===== src/rtl/axis_packet_arbiter_pkg.sv =====
// Shared types and width helpers for the AXI-Stream packet arbiter.
package axis_arb_pkg;

  localparam int unsigned StateWidth = 2;

  typedef enum logic [StateWidth-1:0] {
    StIdle = 2'd0,
    StPass = 2'd1,
    StDrop = 2'd2
  } arb_state_e;

  // Width of a source index; a single source still needs one bit.
  function automatic int unsigned idx_width(int unsigned n);
    return (n > 1) ? $clog2(n) : 1;
  endfunction

  // Width of the beat counter for a given slot length.
  function automatic int unsigned cnt_width(int unsigned max_len);
    return $clog2(max_len + 1);
  endfunction

endpackage


===== src/rtl/axis_packet_arbiter_if.sv =====
// Bundles the N source streams and the single forwarded stream.
// master: arbiter view (drives the merged stream and the source readies).
// slave:  environment view (drives the sources and the downstream ready).
interface axis_packet_arbiter_if #(
  parameter int unsigned NUM_INPUTS = 4,
  parameter int unsigned DATA_WIDTH = 32,
  parameter int unsigned TID_WIDTH  = 8
) ();

  logic [NUM_INPUTS*DATA_WIDTH-1:0] s_axis_tdata;
  logic [NUM_INPUTS-1:0]            s_axis_tvalid;
  logic [NUM_INPUTS-1:0]            s_axis_tready;
  logic [NUM_INPUTS-1:0]            s_axis_tlast;
  logic [DATA_WIDTH-1:0]            m_axis_tdata;
  logic                             m_axis_tvalid;
  logic                             m_axis_tready;
  logic                             m_axis_tlast;
  logic [TID_WIDTH-1:0]             m_axis_tid;

  modport master (
    input  s_axis_tdata,
    input  s_axis_tvalid,
    output s_axis_tready,
    input  s_axis_tlast,
    output m_axis_tdata,
    output m_axis_tvalid,
    input  m_axis_tready,
    output m_axis_tlast,
    output m_axis_tid
  );

  modport slave (
    output s_axis_tdata,
    output s_axis_tvalid,
    input  s_axis_tready,
    output s_axis_tlast,
    input  m_axis_tdata,
    input  m_axis_tvalid,
    output m_axis_tready,
    input  m_axis_tlast,
    input  m_axis_tid
  );

endinterface


===== src/rtl/axis_packet_arbiter_rr_priority_select.sv =====
// Round-robin pick: first set request strictly after the pointer, wrapping.
module rr_priority_select
  import axis_arb_pkg::*;
#(
  parameter int unsigned  NUM_INPUTS = 4,
  localparam int unsigned IdxW       = idx_width(NUM_INPUTS)
) (
  input  logic [NUM_INPUTS-1:0] req,
  input  logic [IdxW-1:0]       pointer,
  output logic                  found,
  output logic [IdxW-1:0]       index
);

  logic [2*NUM_INPUTS-1:0] req_dbl;
  logic [2*NUM_INPUTS-1:0] masked;

  // Doubling the request vector turns the wrap-around search into a plain
  // lowest-set-bit search above the pointer.
  always_comb begin
    req_dbl = {req, req};
    masked  = '0;
    for (int j = 0; j < 2 * NUM_INPUTS; j++) begin
      masked[j] = req_dbl[j] && (j > int'(pointer));
    end
    found = |req;
    index = '0;
    for (int j = 2 * NUM_INPUTS - 1; j >= 0; j--) begin
      if (masked[j]) begin
        index = IdxW'(j % NUM_INPUTS);
      end
    end
  end

endmodule


===== src/rtl/axis_packet_arbiter.sv =====
// Whole-packet round-robin arbiter feeding one downstream packet buffer.
// Packets longer than MAX_PKT_LEN get a forced tlast and the rest is drained.
module axis_packet_arbiter
  import axis_arb_pkg::*;
#(
  parameter int unsigned  NUM_INPUTS  = 4,
  parameter int unsigned  DATA_WIDTH  = 32,
  parameter int unsigned  TID_WIDTH   = 8,
  parameter int unsigned  MAX_PKT_LEN = 16,
  localparam int unsigned IdxW        = idx_width(NUM_INPUTS)
) (
  input  logic                  aclk,
  input  logic                  aresetn,
  axis_packet_arbiter_if.master axis,
  output logic [IdxW-1:0]       grant_idx,
  output logic                  busy,
  output logic                  trunc_pulse
);

  localparam int unsigned        CntW    = cnt_width(MAX_PKT_LEN);
  localparam logic [CntW-1:0]    CntLast = CntW'(MAX_PKT_LEN - 1);
  localparam logic [IdxW-1:0]    PtrInit = IdxW'(NUM_INPUTS - 1);

  arb_state_e      state_q, state_d;
  logic [IdxW-1:0] grant_q;
  logic [IdxW-1:0] ptr_q;
  logic [CntW-1:0] cnt_q;
  logic            trunc_q;

  logic            sel_found;
  logic [IdxW-1:0] sel_index;
  logic            g_valid;
  logic            g_last;
  logic            at_limit;
  logic            pass_hs;
  logic            drop_hs;

  rr_priority_select #(
    .NUM_INPUTS(NUM_INPUTS)
  ) u_sel (
    .req    (axis.s_axis_tvalid),
    .pointer(ptr_q),
    .found  (sel_found),
    .index  (sel_index)
  );

  // Granted-source handshake terms shared by FSM, counter and outputs.
  always_comb begin
    g_valid  = axis.s_axis_tvalid[grant_q];
    g_last   = axis.s_axis_tlast[grant_q];
    at_limit = (cnt_q == CntLast);
    pass_hs  = (state_q == StPass) && g_valid && axis.m_axis_tready;
    drop_hs  = (state_q == StDrop) && g_valid;
  end

  // State register.
  always_ff @(posedge aclk) begin
    if (!aresetn) begin
      state_q <= StIdle;
    end else begin
      state_q <= state_d;
    end
  end

  // Next-state logic; source tlast wins over the length limit.
  always_comb begin
    state_d = state_q;
    unique case (state_q)
      StIdle: begin
        if (sel_found) state_d = StPass;
      end
      StPass: begin
        if (pass_hs) begin
          if (g_last)        state_d = StIdle;
          else if (at_limit) state_d = StDrop;
        end
      end
      StDrop: begin
        if (drop_hs && g_last) state_d = StIdle;
      end
      default: state_d = StIdle;
    endcase
  end

  // Grant, round-robin pointer, beat counter and truncation pulse.
  always_ff @(posedge aclk) begin
    if (!aresetn) begin
      grant_q <= '0;
      ptr_q   <= PtrInit;
      cnt_q   <= '0;
      trunc_q <= 1'b0;
    end else begin
      trunc_q <= pass_hs && !g_last && at_limit;
      unique case (state_q)
        StIdle: begin
          cnt_q <= '0;
          if (sel_found) begin
            grant_q <= sel_index;
            ptr_q   <= sel_index;
          end
        end
        StPass: begin
          if (pass_hs && !g_last && !at_limit) cnt_q <= cnt_q + CntW'(1);
        end
        default: ;
      endcase
    end
  end

  // Output mux and ready steering; only the granted source ever sees ready.
  always_comb begin
    axis.s_axis_tready = '0;
    axis.m_axis_tvalid = 1'b0;
    axis.m_axis_tdata  = '0;
    axis.m_axis_tlast  = 1'b0;
    axis.m_axis_tid    = '0;
    unique case (state_q)
      StPass: begin
        axis.m_axis_tvalid          = g_valid;
        axis.m_axis_tdata           = axis.s_axis_tdata[grant_q*DATA_WIDTH +: DATA_WIDTH];
        axis.m_axis_tlast           = g_last || at_limit;
        axis.m_axis_tid             = TID_WIDTH'(grant_q);
        axis.s_axis_tready[grant_q] = axis.m_axis_tready;
      end
      StDrop: begin
        axis.s_axis_tready[grant_q] = 1'b1;
      end
      default: ;
    endcase
  end

  assign grant_idx   = grant_q;
  assign busy        = (state_q != StIdle);
  assign trunc_pulse = trunc_q;

endmodule


===== src/flat_wrapper.sv =====
// flat-port wrapper written by rule: the top's interface ports become plain ports
module axis_packet_arbiter_flat import axis_arb_pkg::*;
#(
  parameter int unsigned  NUM_INPUTS  = 4,
  parameter int unsigned  DATA_WIDTH  = 32,
  parameter int unsigned  TID_WIDTH   = 8,
  parameter int unsigned  MAX_PKT_LEN = 16,
  localparam int unsigned IdxW        = idx_width(NUM_INPUTS)
)
  (aclk, aresetn, grant_idx, busy, trunc_pulse, axis_s_axis_tdata, axis_s_axis_tvalid, axis_s_axis_tready, axis_s_axis_tlast, axis_m_axis_tdata, axis_m_axis_tvalid, axis_m_axis_tready, axis_m_axis_tlast, axis_m_axis_tid);
  axis_packet_arbiter_if #(.NUM_INPUTS(NUM_INPUTS), .DATA_WIDTH(DATA_WIDTH), .TID_WIDTH(TID_WIDTH)) axis_i ();
  input  logic aclk;
  input  logic aresetn;
  output logic [IdxW-1:0] grant_idx;
  output logic busy;
  output logic trunc_pulse;
  input wire logic [$bits(axis_i.s_axis_tdata)-1:0] axis_s_axis_tdata;
  input wire logic [$bits(axis_i.s_axis_tvalid)-1:0] axis_s_axis_tvalid;
  output wire logic [$bits(axis_i.s_axis_tready)-1:0] axis_s_axis_tready;
  input wire logic [$bits(axis_i.s_axis_tlast)-1:0] axis_s_axis_tlast;
  output wire logic [$bits(axis_i.m_axis_tdata)-1:0] axis_m_axis_tdata;
  output wire logic [$bits(axis_i.m_axis_tvalid)-1:0] axis_m_axis_tvalid;
  input wire logic [$bits(axis_i.m_axis_tready)-1:0] axis_m_axis_tready;
  output wire logic [$bits(axis_i.m_axis_tlast)-1:0] axis_m_axis_tlast;
  output wire logic [$bits(axis_i.m_axis_tid)-1:0] axis_m_axis_tid;
  assign axis_i.s_axis_tdata = axis_s_axis_tdata;
  assign axis_i.s_axis_tvalid = axis_s_axis_tvalid;
  assign axis_s_axis_tready = axis_i.s_axis_tready;
  assign axis_i.s_axis_tlast = axis_s_axis_tlast;
  assign axis_m_axis_tdata = axis_i.m_axis_tdata;
  assign axis_m_axis_tvalid = axis_i.m_axis_tvalid;
  assign axis_i.m_axis_tready = axis_m_axis_tready;
  assign axis_m_axis_tlast = axis_i.m_axis_tlast;
  assign axis_m_axis_tid = axis_i.m_axis_tid;
  axis_packet_arbiter #(.NUM_INPUTS(NUM_INPUTS), .DATA_WIDTH(DATA_WIDTH), .TID_WIDTH(TID_WIDTH), .MAX_PKT_LEN(MAX_PKT_LEN)) u_core (.aclk(aclk), .aresetn(aresetn), .axis(axis_i), .grant_idx(grant_idx), .busy(busy), .trunc_pulse(trunc_pulse));
endmodule

===== config.mk =====
export PLATFORM = asap7
export DESIGN_NAME = axis_packet_arbiter_flat
export DESIGN_NICKNAME = d
export VERILOG_FILES = /design/src/rtl/axis_packet_arbiter_pkg.sv /design/src/rtl/axis_packet_arbiter_if.sv /design/src/rtl/axis_packet_arbiter_rr_priority_select.sv /design/src/rtl/axis_packet_arbiter.sv /design/src/flat_wrapper.sv
export SDC_FILE = /design/constraint.sdc
export NUM_CORES = 1
export LEC_CHECK = 0
export BUFFER_PORTS_ARGS = -buffer_cell BUFx2_ASAP7_75t_R
export CAP_MARGIN = 20
export CORE_MARGIN = 2
export CORE_UTILIZATION = 30
export CORNER = BC
export CTS_CLUSTER_SIZE = 40
export DETAILED_ROUTE_END_ITERATION = 16
export SYNTH_ARGS = -nofsm -noshare
export SYNTH_HDL_FRONTEND = slang
export SYNTH_SLANG_ARGS = --single-unit

===== constraint.sdc =====
# times in ps, capacitances in fF
create_clock -name aclk -period 255 [get_ports aclk]
set_clock_uncertainty 10 [all_clocks]
set_input_delay 51 -clock aclk [delete_from_list [all_inputs] [get_ports aclk]]
set_output_delay 51 -clock aclk [all_outputs]
set_load 2 [all_outputs]

===== asap7_excerpts/config.mk =====
# Excerpt of asap7/config.mk
# The design's config.mk overrides what is set with ?=.
export DONT_USE_CELLS          = *x1p*_ASAP7* *xp*_ASAP7*
export DONT_USE_CELLS          += SDF* ICG*
export PLACE_DENSITY ?= 0.60
export MIN_ROUTING_LAYER       ?= M2
export MIN_CLK_ROUTING_LAYER   ?= M4
export MAX_ROUTING_LAYER       ?= M7

===== asap7_excerpts/tech.lef =====
# Excerpt of asap7/lef/asap7_tech_1x_201209.lef
LAYER M1
  TYPE ROUTING ;
  DIRECTION VERTICAL ;
  PITCH 0.036 ;
  WIDTH 0.018 ;
END M1
LAYER M2
  TYPE ROUTING ;
  DIRECTION HORIZONTAL ;
  WIDTH 0.018 ;
  PITCH 0.045 0.036 ;
END M2
LAYER M3
  TYPE ROUTING ;
  DIRECTION VERTICAL ;
  PITCH 0.036 ;
  WIDTH 0.018 ;
END M3
LAYER M4
  TYPE ROUTING ;
  DIRECTION HORIZONTAL ;
  PITCH 0.048 ;
  WIDTH 0.024 ;
END M4
LAYER M5
  TYPE ROUTING ;
  DIRECTION VERTICAL ;
  PITCH 0.048 ;
  WIDTH 0.024 ;
END M5
LAYER M6
  TYPE ROUTING ;
  DIRECTION HORIZONTAL ;
  PITCH 0.064 ;
  WIDTH 0.032 ;
END M6
LAYER M7
  TYPE ROUTING ;
  DIRECTION VERTICAL ;
  PITCH 0.064 ;
  WIDTH 0.032 ;
  TYPE ROUTING ;
  DIRECTION VERTICAL ;
END M7
# Excerpt of asap7/lef/asap7sc7p5t_28_R_1x_220121a.lef
SITE asap7sc7p5t
  CLASS CORE ;
  SIZE 0.054 BY 0.270 ;
END asap7sc7p5t

===== asap7_excerpts/setRC.tcl =====
# Excerpt of asap7/setRC.tcl
# kohm/um and fF/um, for estimates until the routed wires are extracted.
set_layer_rc -layer M2 -resistance 4.62311E-02 -capacitance 1.84542E-01
set_layer_rc -layer M3 -resistance 3.63251E-02 -capacitance 1.53955E-01
set_layer_rc -layer M4 -resistance 2.03083E-02 -capacitance 1.89434E-01
set_layer_rc -layer M5 -resistance 1.93005E-02 -capacitance 1.71593E-01
set_layer_rc -layer M6 -resistance 1.18619E-02 -capacitance 1.76146E-01
set_layer_rc -layer M7 -resistance 1.25311E-02 -capacitance 1.47030E-01
set_wire_rc -signal -resistance 3.23151E-02 -capacitance 1.73323E-01
set_wire_rc -clock -resistance 5.13971E-02 -capacitance 1.44549E-01

===== asap7_excerpts/cells.lib =====
/* An excerpt, not the whole library; the values are those that the flow read. Cells: for some kinds
   of gate, the type with the most instances after synthesis (run 1). Some cells of the worst setup
   path after layout (run 1) are included. Delay tables are given for some arcs of that path, cut to
   the rows and columns near its slews and loads. Of an arc's conditions, only those that set its
   delay on the path are kept. Units and nominal conditions, the same in each file, are given once.
   Everything else is left out. */
/* asap7/lib/NLDM/asap7sc7p5t_AO_RVT_FF_nldm_211120.lib.gz */
library (asap7sc7p5t_AO_RVT_FF_nldm_211120) {
  delay_model : table_lookup;
  capacitive_load_unit (1,ff);
  leakage_power_unit : "1pW";
  time_unit : "1ps";
  voltage_unit : "1V";
  input_threshold_pct_fall : 50;
  input_threshold_pct_rise : 50;
  nom_temperature : 0;
  nom_voltage : 0.77;
  output_threshold_pct_fall : 50;
  output_threshold_pct_rise : 50;
  slew_lower_threshold_pct_fall : 10;
  slew_lower_threshold_pct_rise : 10;
  slew_upper_threshold_pct_fall : 90;
  slew_upper_threshold_pct_rise : 90;
  operating_conditions (PVT_0P77V_0C) {
    process : 1;
    temperature : 0;
    voltage : 0.77;
  }
  cell (AO21x1_ASAP7_75t_R) {
    area : 0.08748;
    leakage_power () {
      value : 82.0151;
    }
    pin (Y) {
      direction : output;
      function : "(A1 * A2) + (B)";
    }
    pin (A1) {
      direction : input;
      capacitance : 0.620008;
    }
    pin (A2) {
      direction : input;
      capacitance : 0.634173;
    }
    pin (B) {
      direction : input;
      capacitance : 0.634463;
    }
  }
}
/* asap7/lib/NLDM/asap7sc7p5t_INVBUF_RVT_FF_nldm_220122.lib.gz */
library (asap7sc7p5t_INVBUF_RVT_FF_nldm_211120) {
  lu_table_template (delay_template_7x7_x1) {
    variable_1 : input_net_transition;
    variable_2 : total_output_net_capacitance;
  }
  cell (BUFx2_ASAP7_75t_R) {
    area : 0.0729;
    pin (Y) {
      direction : output;
      function : "A";
      timing () {
        related_pin : "A";
        timing_sense : positive_unate;
        timing_type : combinational;
        cell_fall (delay_template_7x7_x1) {
          index_1 ("5, 10");
          index_2 ("1.44, 2.88");
          values ( \
            "13.3951, 15.6055", \
            "15.033, 17.2451" \
          );
        }
      }
    }
    pin (A) {
      direction : input;
      capacitance : 0.577042;
    }
  }
}
/* asap7/lib/NLDM/asap7sc7p5t_OA_RVT_FF_nldm_211120.lib.gz */
library (asap7sc7p5t_OA_RVT_FF_nldm_211120) {
  lu_table_template (delay_template_7x7_x1) {
    variable_1 : input_net_transition;
    variable_2 : total_output_net_capacitance;
  }
  cell (OA211x2_ASAP7_75t_R) {
    area : 0.11664;
    leakage_power () {
      value : 109.87;
    }
    pin (Y) {
      direction : output;
      function : "(A1 * B * C) + (A2 * B * C)";
      timing () {
        related_pin : "B";
        timing_sense : positive_unate;
        timing_type : combinational;
        when : "(A1 * A2 * C)";
        cell_fall (delay_template_7x7_x1) {
          index_1 ("5, 10");
          index_2 ("1.44, 2.88");
          values ( \
            "25.5709, 28.4498", \
            "27.1545, 30.0301" \
          );
        }
      }
    }
    pin (A1) {
      direction : input;
      capacitance : 0.541166;
    }
    pin (A2) {
      direction : input;
      capacitance : 0.570419;
    }
    pin (B) {
      direction : input;
      capacitance : 0.437017;
    }
    pin (C) {
      direction : input;
      capacitance : 0.447261;
    }
  }
}
/* asap7/lib/NLDM/asap7sc7p5t_SIMPLE_RVT_FF_nldm_211120.lib.gz */
library (asap7sc7p5t_SIMPLE_RVT_FF_nldm_250407) {
  lu_table_template (delay_template_7x7) {
    variable_1 : input_net_transition;
    variable_2 : total_output_net_capacitance;
  }
  cell (AND2x2_ASAP7_75t_R) {
    area : 0.08748;
    cell_leakage_power : 91.3895;
    leakage_power () {
      value : 91.3895;
    }
    pin (Y) {
      direction : output;
      function : "(A * B)";
    }
    pin (A) {
      direction : input;
      capacitance : 0.565527;
    }
    pin (B) {
      direction : input;
      capacitance : 0.577011;
    }
  }
  cell (OR2x2_ASAP7_75t_R) {
    area : 0.08748;
    pin (Y) {
      direction : output;
      function : "(A) + (B)";
      timing () {
        related_pin : "B";
        timing_sense : positive_unate;
        timing_type : combinational;
        cell_fall (delay_template_7x7) {
          index_1 ("5, 10");
          index_2 ("1.44, 2.88");
          values ( \
            "16.225, 18.6723", \
            "17.7157, 20.1673" \
          );
        }
      }
    }
    pin (A) {
      direction : input;
      capacitance : 0.574119;
    }
    pin (B) {
      direction : input;
      capacitance : 0.572042;
    }
  }
}
/* asap7/lib/NLDM/asap7sc7p5t_SEQ_RVT_FF_nldm_220123.lib */
library (asap7sc7p5t_SEQ_RVT_FF_nldm_220123) {
  lu_table_template (delay_template_7x7) {
    variable_1 : input_net_transition;
    variable_2 : total_output_net_capacitance;
  }
  cell (DFFHQNx2_ASAP7_75t_R) {
    area : 0.30618;
    pin (QN) {
      direction : output;
      function : "IQN";
      timing () {
        related_pin : "CLK";
        timing_sense : non_unate;
        timing_type : rising_edge;
        cell_rise (delay_template_7x7) {
          index_1 ("10, 20");
          index_2 ("1.44, 2.88");
          values ( \
            "40.9389, 44.7913", \
            "43.5267, 47.3786" \
          );
        }
      }
    }
    pin (CLK) {
      direction : input;
      capacitance : 0.521959;
    }
    pin (D) {
      direction : input;
      capacitance : 0.621553;
    }
    ff (IQN,IQNN) {
      clocked_on : "CLK";
      next_state : "!D";
    }
  }
}

## The excerpt's cells in the synthesized netlist (run 1)

Cells by type:

| library cell | number | area (µm²) |
|---|---|---|
| AND2x2 | 75 | 6.561 |
| AO21x1 | 68 | 5.949 |
| OA211x2 | 37 | 4.316 |
| BUFx2 | 36 | 2.624 |
| OR2x2 | 34 | 2.974 |
| types not in the excerpt (22) | 92 | 11.372 |
| total | 342 | 33.796 |

## Worst setup path after layout (run 1), arc by arc

With extracted wires. A load is pins plus wire; the timer also models wire resistance, so a delay can differ from the table's value at that load.

- Path type: reg-to-output
- Launch clock arrival: 30.0 ps

Arc by arc:

| library cell | arc | transitions | input wire delay (ps) | slew at the input (ps) | output load (fF) | arc delay (ps) | arrival at the output (ps) |
|---|---|---|---|---|---|---|---|
| DFFHQNx2 | CLK to QN | rise to rise | 0.0 | 16.5 | 2.55 | 45.6 | 75.6 |
| BUFx4f | A to Y | rise to rise | 0.1 | 19.0 | 4.95 | 17.7 | 93.4 |
| INVx3 | A to Y | rise to fall | 0.4 | 11.3 | 6.20 | 9.6 | 103.3 |
| BUFx12f | A to Y | fall to fall | 0.2 | 13.1 | 22.44 | 15.8 | 119.3 |
| AO21x1 | A1 to Y | fall to fall | 9.0 | 31.8 | 0.61 | 20.7 | 149.1 |
| OR2x2 | B to Y | fall to fall | 0.0 | 7.2 | 0.50 | 15.3 | 164.4 |
| OA211x2 | B to Y | fall to fall | 0.0 | 6.2 | 0.87 | 24.8 | 189.2 |
| BUFx2 | A to Y | fall to fall | 0.1 | 9.6 | 2.35 | 16.2 | 205.5 |

- Data arrival time: 205.7 ps
- Required time: 194.0 ps
- Slack: -11.7 ps

==> qor.log, run 1 <==
INFO  critical_path  r2r-end=u_core.cnt_q[1]
INFO  drt            first_pass_iters=2
INFO  cts            cts-buffers-inserted=3
INFO  finish         instances_no_fill=593
INFO  finish         post_layout_utilization_of_the_core=47.1%
INFO  placement      placed_cells_incl_taps=580
INFO  sta            worst-slew-pin-transition=51.8ps
INFO  synth          synth-seq-cells=12
INFO  critical_path  critPathMaxFanout=29
INFO  synth          synthesis.area_per_instance=0.0988um2
INFO  critical_path  cell_chain_of_the_critical_path=BUFx4f > INVx3 > BUFx12f > AO21x1 > OR2x2 > OA211x2 > BUFx2
INFO  cts            clkLatencyLatePin=30ps
INFO  outcome        violations=negative setup slack
INFO  synth          synth.top_cell.area_share=19.4%
INFO  synth          synth_seq_area_share=10.4%
INFO  finish         n_antenna_cell=0
INFO  floorplanning  die_height=14.6um
INFO  global_routing grt_pass1_vias=3660
INFO  sta            finalCritPeriodShare=105%
INFO  cts            clock_tree.htree_level_count=1
INFO  drt            drt-initial-drc-count=90
INFO  synth          netlist.top_cell.by_area=AND2x2
INFO  min_path       hp-class=in -> reg
INFO  floorplanning  core_area=108um2
INFO  sta            slew_violations=0
INFO  drt            postRouteWirelength=1390um
INFO  pwr            irDropWorstVdd=0.00426V
INFO  cts            largest_buffer_count_on_any_clock_path=2
INFO  placement      dp.final_hpwl=1130um
INFO  sta            final_period_minus_worst_setup_slack=267ps
INFO  placement      port-buffer-count=182
INFO  synth          synthArstFlopShare=0%
INFO  critical_path  worst_flop_to_flop_path_startpoint=u_core.grant_idx[0]
INFO  drt            via_count=3821
INFO  sta            slew_headroom=83.8%
INFO  job            drv_cap=0
INFO  synth          yosysMostFrequentCell=AND2x2
INFO  pwr            power_density=13500mW/mm2
INFO  finish         area_growth=50.6%
INFO  drt            drtAntennaViolNets=0
INFO  drt            via_per_inst=6.44
INFO  sta            rsz_0062_raised_after_global_routing=true
INFO  drt            routedWlPerCell=2.34um
INFO  synth          synth_top_flop_cell=DFFHQNx1
INFO  drt            detailroute.wirelength.m4=214um
INFO  cts            clock_tree_from_tritoncts=built
INFO  critical_path  endpoint_kind=primary output
INFO  sta            hold_ws=34.1ps
INFO  sta            fmax_achieved=3750MHz
INFO  drt            highest_metal_layer_with_signal_wires=M5
INFO  cts            cts.hold.buffers_added=0
INFO  synth          ys_warn_count=1
INFO  global_routing grt_overflow_total=0
INFO  drt            m3RoutedLength=528um
INFO  sta            final_critical_path_setup_slack=-11.7ps
INFO  sta            setup-violations-final=32
INFO  synth          syn_area=33.8um2
INFO  critical_path  crit_slowest_cell=DFFHQNx2
INFO  finish         num-nets-final=658
INFO  critical_path  critical_path.startpoint_type=register
INFO  critical_path  crit_end=axis_m_axis_tdata[9]
INFO  cts            clk_pin_slew=17ps
INFO  floorplanning  floorplan.rows=38
INFO  sta            final_hold_viol_count=0
INFO  critical_path  cp-startpoint=u_core.grant_idx[0]
INFO  drt            m2_length=447um
INFO  synth          synthesis.instances=342
INFO  cts            numClockSinks=12
INFO  global_routing total_global_routing_track_utilization=7.49%
INFO  pwr            leakagePower=36.9nW
INFO  critical_path  critical_path_class=reg -> out
INFO  floorplanning  boundaryPins=189
INFO  floorplanning  fp.dieArea=214um2
INFO  global_routing grt_max_degree=38
INFO  finish         final_layout_size_suffix_gt1_share=71.2%
INFO  placement      final_gp_congestion=0.573
INFO  cts            cts_root_buffer=BUFx2
INFO  synth          synth_cell_type_count=27
INFO  synth          yosys-top-cells-area=AND2x2, AO21x1, OA211x2, DFFHQNx1, OR2x2
INFO  drt            drc=0
INFO  floorplanning  die_w=14.6um
INFO  critical_path  timing.reg2reg.worst_path_depth=9
INFO  critical_path  critical-path-max-stage-delay=46ps
INFO  critical_path  cp_data_arrival_time=206ps
INFO  synth          synth_top_cells_by_count=AND2x2, AO21x1, OA211x2
INFO  outcome        run_status=complete, but fails checks
INFO  critical_path  reg2reg_setup_slack=31ps
INFO  global_routing grt_pass1_wl=2030um
INFO  critical_path  required=194ps
INFO  floorplanning  floorplan.initialDensity=31.3%
## cell usage in the layout, fill, tap and decap left out, drive strengths merged
cell | Yosys | routed
AOI22 | 2 | 2
NOR3 | 1 | 1
INV | 17 | 17
AOI211 | 1 | 1
NOR2 | 6 | 6
NAND2 | 9 | 9
OR4 | 3 | 3
OA21 | 6 | 6
AO21 | 68 | 68
OR2 | 34 | 34
AOI21 | 3 | 3
AND2 | 75 | 75
DFFHQN | 12 | 12
AND5 | 3 | 3
OA31 | 5 | 5
BUF | 37 | 207
OAI22 | 1 | 1
AO221 | 1 | 1
AND4 | 2 | 2
AND3 | 10 | 10
OA211 | 37 | 37
AO32 | 1 | 1
TIELO | 1 | 6
AO22 | 2 | 2
OR3 | 2 | 2
OAI21 | 3 | 3
## critical path: cells and delay by family (launching register included)
family | cells | cell delay [ps]
buf+inv | 4 | 59
compound gates | 2 | 46
simple gates | 1 | 15
flops | 1 | 46
## layer usage
layer,global-route usage [%],vias to the layer above
M4,5.33,110
M2,13.9,1879
M5,6.53,0
M1,-,1529
M7,0,-
M6,0,0
M3,11.9,303
## cells by family after synthesis
family                 after synthesis  share of synthesized area, %
AO/OA/AOI/OAI                      130                          40.9
other                                1                         0.129
AND/OR/NAND/NOR                    145                          38.2
buffers and inverters               54                          10.4
flip-flops                          12                          10.4
## per-stage QoR
stage / cell area (um2) / TNS, ps / total power, W / setup slack, ps
floorplan: 34.0 / 0 / 0.000464 / 35.4
global placement: 48.0 / 0 / 0.000586 / 16.4
detailed placement: 48.0 / 0 / 0.000587 / 15.6
CTS: 50.5 / -131 / 0.000680 / -5.83
global route: 50.9 / -323 / 0.000713 / -11.9
finish: 50.9 / -217 / 0.000686 / -11.7
## what timing repair did
item	CTS	global route
resized for setup	50	6
pin swaps	0	4
setup buffers	3	2
gates cloned	5	0
endpoints found under the setup margin	33	34
## worst min path at each step
stage	from	end	cells after the start	slack, ps
finish	aresetn	u_core.state_q[1]	2	34
CTS	aresetn	u_core.state_q[1]	2	33
detailed placement	u_core.ptr_q[0]	u_core.ptr_q[0]	2	44
global route	aresetn	u_core.state_q[1]	2	34
global placement	u_core.ptr_q[0]	u_core.ptr_q[0]	2	44
floorplan	u_core.ptr_q[0]	u_core.ptr_q[0]	2	41
## state kept, by name, indices dropped and copies added, names as in the netlist
signal / cells
u_core.cnt_q: 5
u_core.grant_idx: 2
u_core.ptr_q: 2
u_core.state_q: 2
u_core.trunc_pulse: 1
## layout make-up
class	instances	area, um2
sequential	12	3.51
timing repair buffer	204	17.0
tie	6	0.262
multi-input combinational	275	26.9
inverter	17	0.787
tap	76	2.22
clock buffer	3	0.219
fill	628	57.1
## where the power goes
part           internal (W)  switching, W
registers         0.0000813    0.00000849
logic              0.000321      0.000236
clock network     0.0000160     0.0000235
Note: power is estimated with default switching activity, not from simulation.
==> run 2, diff against run 1 <==
- SYNTH_HIERARCHICAL: not set -> 1
- SYNTH_MINIMUM_KEEP_SIZE: not set -> 0
- clock period: 255 -> 340 ps (I/O delays scaled with it)
==> run 2 against run 1 <==
Net effect: the flow now finishes without violations; register-to-register slack gained 62 ps; sequential power decreased by 34%; global-route usage shrank 0.52 points; critical path depth fell by 1; flip-flop and latch count is the same; clock-buffer cell count did not move; combinational power fell by 53%; sequential share of layout area increased by 0.60 points; via count decreased by 5.7%; cell area decreased by 8.4%; first-iteration DRC count rose by 30%; synthesized cell count fell by 2.3%; critical path type unchanged.
==> qor.log, run 2 <==
INFO  outcome        run_status=finished, final reports clean
INFO  critical_path  critPathMaxFanout=73
INFO  synth          combinational_family_with_the_most_area_after_synthesis=compound AO/OA/AOI/OAI gates
INFO  sta            worst-slew-pin-transition=97.8ps
INFO  cts            clkLatencyLatePin=30ps
INFO  global_routing grt_overflow_total=0
INFO  sta            final_period_minus_worst_setup_slack=310ps
INFO  synth          yosys-top-cells-area=AND2x2, AO21x1, OA211x2, DFFHQNx1, OR2x2
INFO  synth          synth_top_flop_cell=DFFHQNx1
INFO  global_routing grt_pass1_wl=1910um
INFO  drt            postRouteWirelength=1280um
INFO  critical_path  critical_path_class=reg -> out
INFO  synth          netlist.top_cell.by_area=AND2x2
INFO  critical_path  timing.reg2reg.worst_path_depth=7
INFO  drt            m3RoutedLength=464um
INFO  min_path       hold_path_depth=2
INFO  sta            totalNegativeSetupSlack=0ps
INFO  placement      dp.final_hpwl=1050um
INFO  cts            post_cts_resized=0
INFO  cts            cts.hold.buffers_added=0
INFO  critical_path  required=262ps
INFO  job            drv_cap=0
INFO  pwr            power_density=7540mW/mm2
INFO  finish         n_antenna_cell=0
INFO  drt            drtAntennaViolNets=0
INFO  synth          synth_seq_area_share=10.7%
INFO  sta            slew_violations=0
INFO  finish         layout_commonest_cell=BUFx2
INFO  finish         number_of_flip_flops_in_the_largest_register=5
INFO  synth          synth.top_cell.area_share=19.6%
INFO  global_routing grt_pass1_vias=3421
INFO  floorplanning  boundaryPins=189
INFO  finish         area_growth=42.9%
INFO  pwr            leakagePower=31.7nW
INFO  pwr            irDropWorstVdd=0.00189V
INFO  floorplanning  core_area=106um2
INFO  synth          synthArstFlopShare=0%
INFO  finish         most-common-layout-cells=BUFx2, AND2x2, AO21x1
INFO  sta            fmax_achieved=3220MHz
INFO  synth          synth_compound_gate_area_share=39.2%
INFO  synth          yosysMostFrequentCell=AND2x2
INFO  finish         num-nets-final=636
INFO  synth          synth-seq-cells=12
INFO  cts            cts_root_buffer=BUFx2
INFO  synth          synth_top_cells_by_count=AND2x2, AO21x1, OA211x2
INFO  global_routing grt_max_degree=74
INFO  synth          yosys.area_share.adder=0%
INFO  finish         final_layout_size_suffix_gt1_share=70.3%
INFO  placement      final_gp_congestion=0.545
INFO  synth          synthXorXnorAreaFrac=0.536%
INFO  critical_path  cp_data_arrival_time=232ps
INFO  sta            rsz_0062_raised_after_global_routing=false
INFO  floorplanning  fp.dieArea=208um2
INFO  synth          synthesis.instances=334
INFO  finish         largest_register=u_core/cnt_q
INFO  placement      port-buffer-count=182
INFO  finish         post_layout_utilization_of_the_core=43.8%
INFO  floorplanning  die_height=14.4um
INFO  critical_path  endpoint_kind=primary output
INFO  floorplanning  floorplan.initialDensity=30.7%
INFO  drt            routedWlPerCell=2.23um
INFO  synth          syn_area=32.6um2
INFO  cts            numClockSinks=12
INFO  drt            via_count=3605
INFO  cts            largest_buffer_count_on_any_clock_path=2
INFO  drt            first_pass_iters=4
INFO  sta            slew_headroom=69.4%
INFO  drt            drt-initial-drc-count=117
INFO  floorplanning  floorplan.rows=38
INFO  drt            drc=0
INFO  synth          synth_cell_type_count=30
INFO  drt            via_per_inst=6.31
INFO  cts            clk_pin_slew=15ps
INFO  drt            highest_metal_layer_with_signal_wires=M5
INFO  cts            clock_tree_from_tritoncts=built
INFO  synth          synthesis.area_per_instance=0.0977um2
INFO  synth          post_synth_and_or_nand_nor_area_fraction=38.4%
INFO  floorplanning  die_w=14.4um
INFO  drt            detailroute.wirelength.m4=176um
INFO  min_path       hp-class=reg -> reg
INFO  global_routing total_global_routing_track_utilization=6.97%
INFO  critical_path  critical_path.startpoint_type=register
INFO  cts            cts-buffers-inserted=3
INFO  synth          ys_warn_count=34
INFO  cts            postCtsSetupBuffers=0
INFO  sta            finalCritPeriodShare=91.2%
INFO  sta            final_hold_viol_count=0
INFO  drt            m2_length=507um
INFO  cts            clock_tree.htree_level_count=1
INFO  sta            setup-violations-final=0
## run 2: through the flow
stage	worst slack, ps	cell area [um2]	instances	power [W]	hold slack, ps
after detailed placement	79.9	46.4	568	0.000326	34.7
final	29.8	46.6	571	0.000352	35.1
after CTS	45.4	46.6	571	0.000354	35.0
after global routing	27.8	46.6	571	0.000366	36.7
after floorplan	106	32.8	339	0.000255	33.2
after global placement	80.2	46.4	568	0.000325	34.7
## run 2: worst paths after layout
| kind | startpoint | slack (ps) | end |
|---|---|---|---|
| worst max-delay path | u_core/grant_idx[0] | 30 | axis_m_axis_tdata[29] |
| worst max register to register | u_core/grant_idx[0] | 93 | u_core/cnt_q[2] |
| worst min register to register | u_core/ptr_q[0] | 35 | u_core/ptr_q[0] |
| worst min-delay path | u_core/ptr_q[0] | 35 | u_core/ptr_q[0] |
## run 2: cell type report
type	count	area, um2
repair buffers	188	14.0
multi-input cells	264	25.5
well taps	76	2.22
flip-flops and latches	12	3.50
inverters	22	0.977
fillers	625	59.7
clock buffers	3	0.219
tie cells	6	0.262
## run 2: cell families after synthesis
kind of cell    count (synthesis)
other cells                     1
simple gates                  139
compound gates                124
buf+inv                        57
flops                          12
xor+xnor                        1
## run 2: report_power, final
part	switching [W]	total (W)	internal (W)	leakage, nW
logic	0.000113	0.000263	0.000150	29.6
clock network	0.0000171	0.0000290	0.0000119	0.130
registers	0.00000233	0.0000595	0.0000571	1.90
## run 2: per-layer routing
layer | global-route usage [%] | vias up
M7 | 0 | -
M6 | 0 | 0
M5 | 4.30 | 0
M4 | 3.66 | 90
M3 | 10.9 | 286
M2 | 15.9 | 1768
M1 | - | 1461
## run 2: critical path, stage by stage, from the launching register on
cell and delay, ps:
DFFHQNx1 44, BUFx6f 25, AND2x2 33, AO21x1 16, OR2x2 17, OA211x2 25, BUFx2 17
==> run 3, diff against run 2 <==
- CAP_MARGIN: 20 -> 10
- CORE_UTILIZATION: 30 -> 47
- PLACE_DENSITY: not set -> 0.89
==> run 3 against run 2 <==
Net effect: die area fell by 27%; critical path depth fell by 3; first-iteration DRC count fell by 17%; clock power barely moved; highest routed layer unchanged; global-route usage rose by 2.1 points; cell area fell by 1.5%; non-clock buffer count fell by 1; routed wire length fell by 3.9%; combinational power barely moved; hold slack improved by 0.083 ps; cell count fell by 3.0%.
==> qor.log, run 3 (same netlist as run 2, synthesis figures left out) <==
INFO  critical_path  endpoint_kind=primary output
INFO  drt            via_count=3670
INFO  drt            m2_length=405um
INFO  critical_path  cp_data_arrival_time=222ps
INFO  cts            numClockSinks=12
INFO  cts            cts.hold.buffers_added=0
INFO  sta            totalNegativeSetupSlack=0ps
INFO  floorplanning  die_height=12.3um
INFO  finish         num-nets-final=635
INFO  cts            post_cts_resized=0
INFO  finish         num-fill-cells=434
INFO  sta            fmax_achieved=3340MHz
INFO  outcome        run_status=finished, final reports clean
INFO  sta            slew_headroom=71.9%
INFO  drt            drt-initial-drc-count=97
INFO  cts            clock_tree_from_tritoncts=built
INFO  floorplanning  fp.dieArea=152um2
INFO  sta            slew_violations=0
INFO  global_routing grt_overflow_total=0
INFO  floorplanning  die_w=12.3um
INFO  finish         layout_commonest_cell=BUFx2
INFO  critical_path  critical_path.startpoint_type=register
INFO  finish         largest_register=u_core/cnt_q
INFO  job            drv_cap=0
INFO  floorplanning  floorplan.rows=30
INFO  drt            detailroute.wirelength.m4=168um
INFO  pwr            irDropWorstVdd=0.00207V
INFO  critical_path  worst_flop_to_flop_path_startpoint=u_core/grant_idx[0]
INFO  sta            finalCritPeriodShare=88.1%
INFO  floorplanning  floorplan.initialDensity=48.8%
INFO  finish         final_layout_size_suffix_gt1_share=70.0%
INFO  placement      final_gp_congestion=0.570
INFO  pwr            power_density=7590mW/mm2
INFO  cts            cts-buffers-inserted=3
INFO  cts            largest_buffer_count_on_any_clock_path=2
INFO  sta            worst-slew-pin-transition=89.8ps
INFO  critical_path  reg2reg_setup_slack=104ps
INFO  finish         n_antenna_cell=0
INFO  global_routing total_global_routing_track_utilization=9.10%
INFO  cts            clk_pin_slew=17ps
INFO  min_path       hp-class=reg -> reg
INFO  drt            drc=0
INFO  global_routing grt_max_degree=74
INFO  drt            via_per_inst=6.62
INFO  global_routing grt_pass1_vias=3400
INFO  critical_path  cp-startpoint=u_core/state_q[1]
INFO  critical_path  required=262ps
INFO  critical_path  critPathMaxFanout=39
INFO  cts            postCtsSetupBuffers=0
INFO  drt            routedWlPerCell=2.21um
INFO  cts            cts_root_buffer=BUFx2
INFO  pwr            leakagePower=31.4nW
INFO  finish         most-common-layout-cells=BUFx2, AND2x2, AO21x1
INFO  floorplanning  core_area=66.9um2
INFO  sta            final_period_minus_worst_setup_slack=300ps
INFO  finish         final_area=46.0um2
INFO  drt            first_pass_iters=5
INFO  finish         number_of_flip_flops_in_the_largest_register=5
INFO  sta            final_hold_viol_count=0
INFO  placement      post_dp_cell_area=45.7um2
INFO  critical_path  critical_path_class=reg -> out
INFO  min_path       worstHoldStart=u_core/ptr_q[0]
INFO  placement      dp.final_hpwl=1020um
INFO  drt            postRouteWirelength=1230um
INFO  sta            rsz_0062_raised_after_global_routing=false
INFO  finish         area_growth=40.8%
INFO  drt            m3RoutedLength=511um
INFO  drt            drtAntennaViolNets=0
INFO  cts            clock_tree.htree_level_count=1
INFO  placement      port-buffer-count=182
INFO  global_routing grt_pass1_wl=1800um
INFO  sta            setup-violations-final=0
INFO  cts            clkLatencyLatePin=30ps
INFO  floorplanning  boundaryPins=189
run 3: cell count changes in the layout (fill, tap and decap cells not counted), sizes merged:
cell  change
BUF       -1
run 3: cell type report:
cell class | instances | area, um2 | area share [%]
Sequential cell | 12 | 3.50 | 7.61
Tap cell | 60 | 1.75 | 3.81
Inverter | 22 | 0.962 | 2.09
Multi-Input combinational cell | 264 | 25.5 | 55.5
Tie cell | 6 | 0.262 | 0.571
Timing Repair Buffer | 187 | 13.8 | 29.9
Clock buffer | 3 | 0.219 | 0.476
run 3: worst paths after layout:
kind	to	depth (start not counted)
setup / recovery	axis_m_axis_tdata[30]	3
hold / removal	u_core/ptr_q[0]	2
setup reg to reg	u_core/cnt_q[2]	7
hold reg to reg	u_core/ptr_q[0]	2
run 3: stage by stage:
| stage | worst slack [ps] | hold slack (ps) | cells | total power [W] | util [%] |
|---|---|---|---|---|---|
| after floorplan | 106 | 33.2 | 339 | 0.000255 | - |
| after global placement | 83.7 | 34.6 | 551 | 0.000319 | 68.3 |
| after detailed placement | 80.4 | 34.9 | 551 | 0.000321 | 68.3 |
| after CTS | 46.7 | 35.4 | 554 | 0.000349 | 68.7 |
| after global routing | 34.7 | 36.1 | 554 | 0.000361 | 68.7 |
| final | 40.4 | 35.2 | 554 | 0.000349 | 68.7 |
run 3: worst max-delay path, stage by stage (launching register included):
cell      delay, ps
DFFHQNx1         61
AND2x2           54
OA211x2          49
BUFx2            17
run 3: per-layer routing:
| layer | up-vias | track usage [%] | share of wire (%) |
|---|---|---|---|
| M3 | 329 | 16.5 | 42 |
| M4 | 105 | 4.21 | 14 |
| M2 | 1777 | 18.1 | 33 |
| M1 | 1459 | - | - |
| M5 | 0 | 6.20 | 12 |
| M6 | 0 | 0 | 0 |
| M7 | - | 0 | 0 |
run 3: report_power, final:
| group | leakage, nW | internal, W | switching, W |
|---|---|---|---|
| logic | 29.4 | 0.000148 | 0.000112 |
| clock network | 0.130 | 0.0000120 | 0.0000174 |
| registers | 1.90 | 0.0000571 | 0.00000250 |
| total | 31.4 | 0.000217 | 0.000132 |
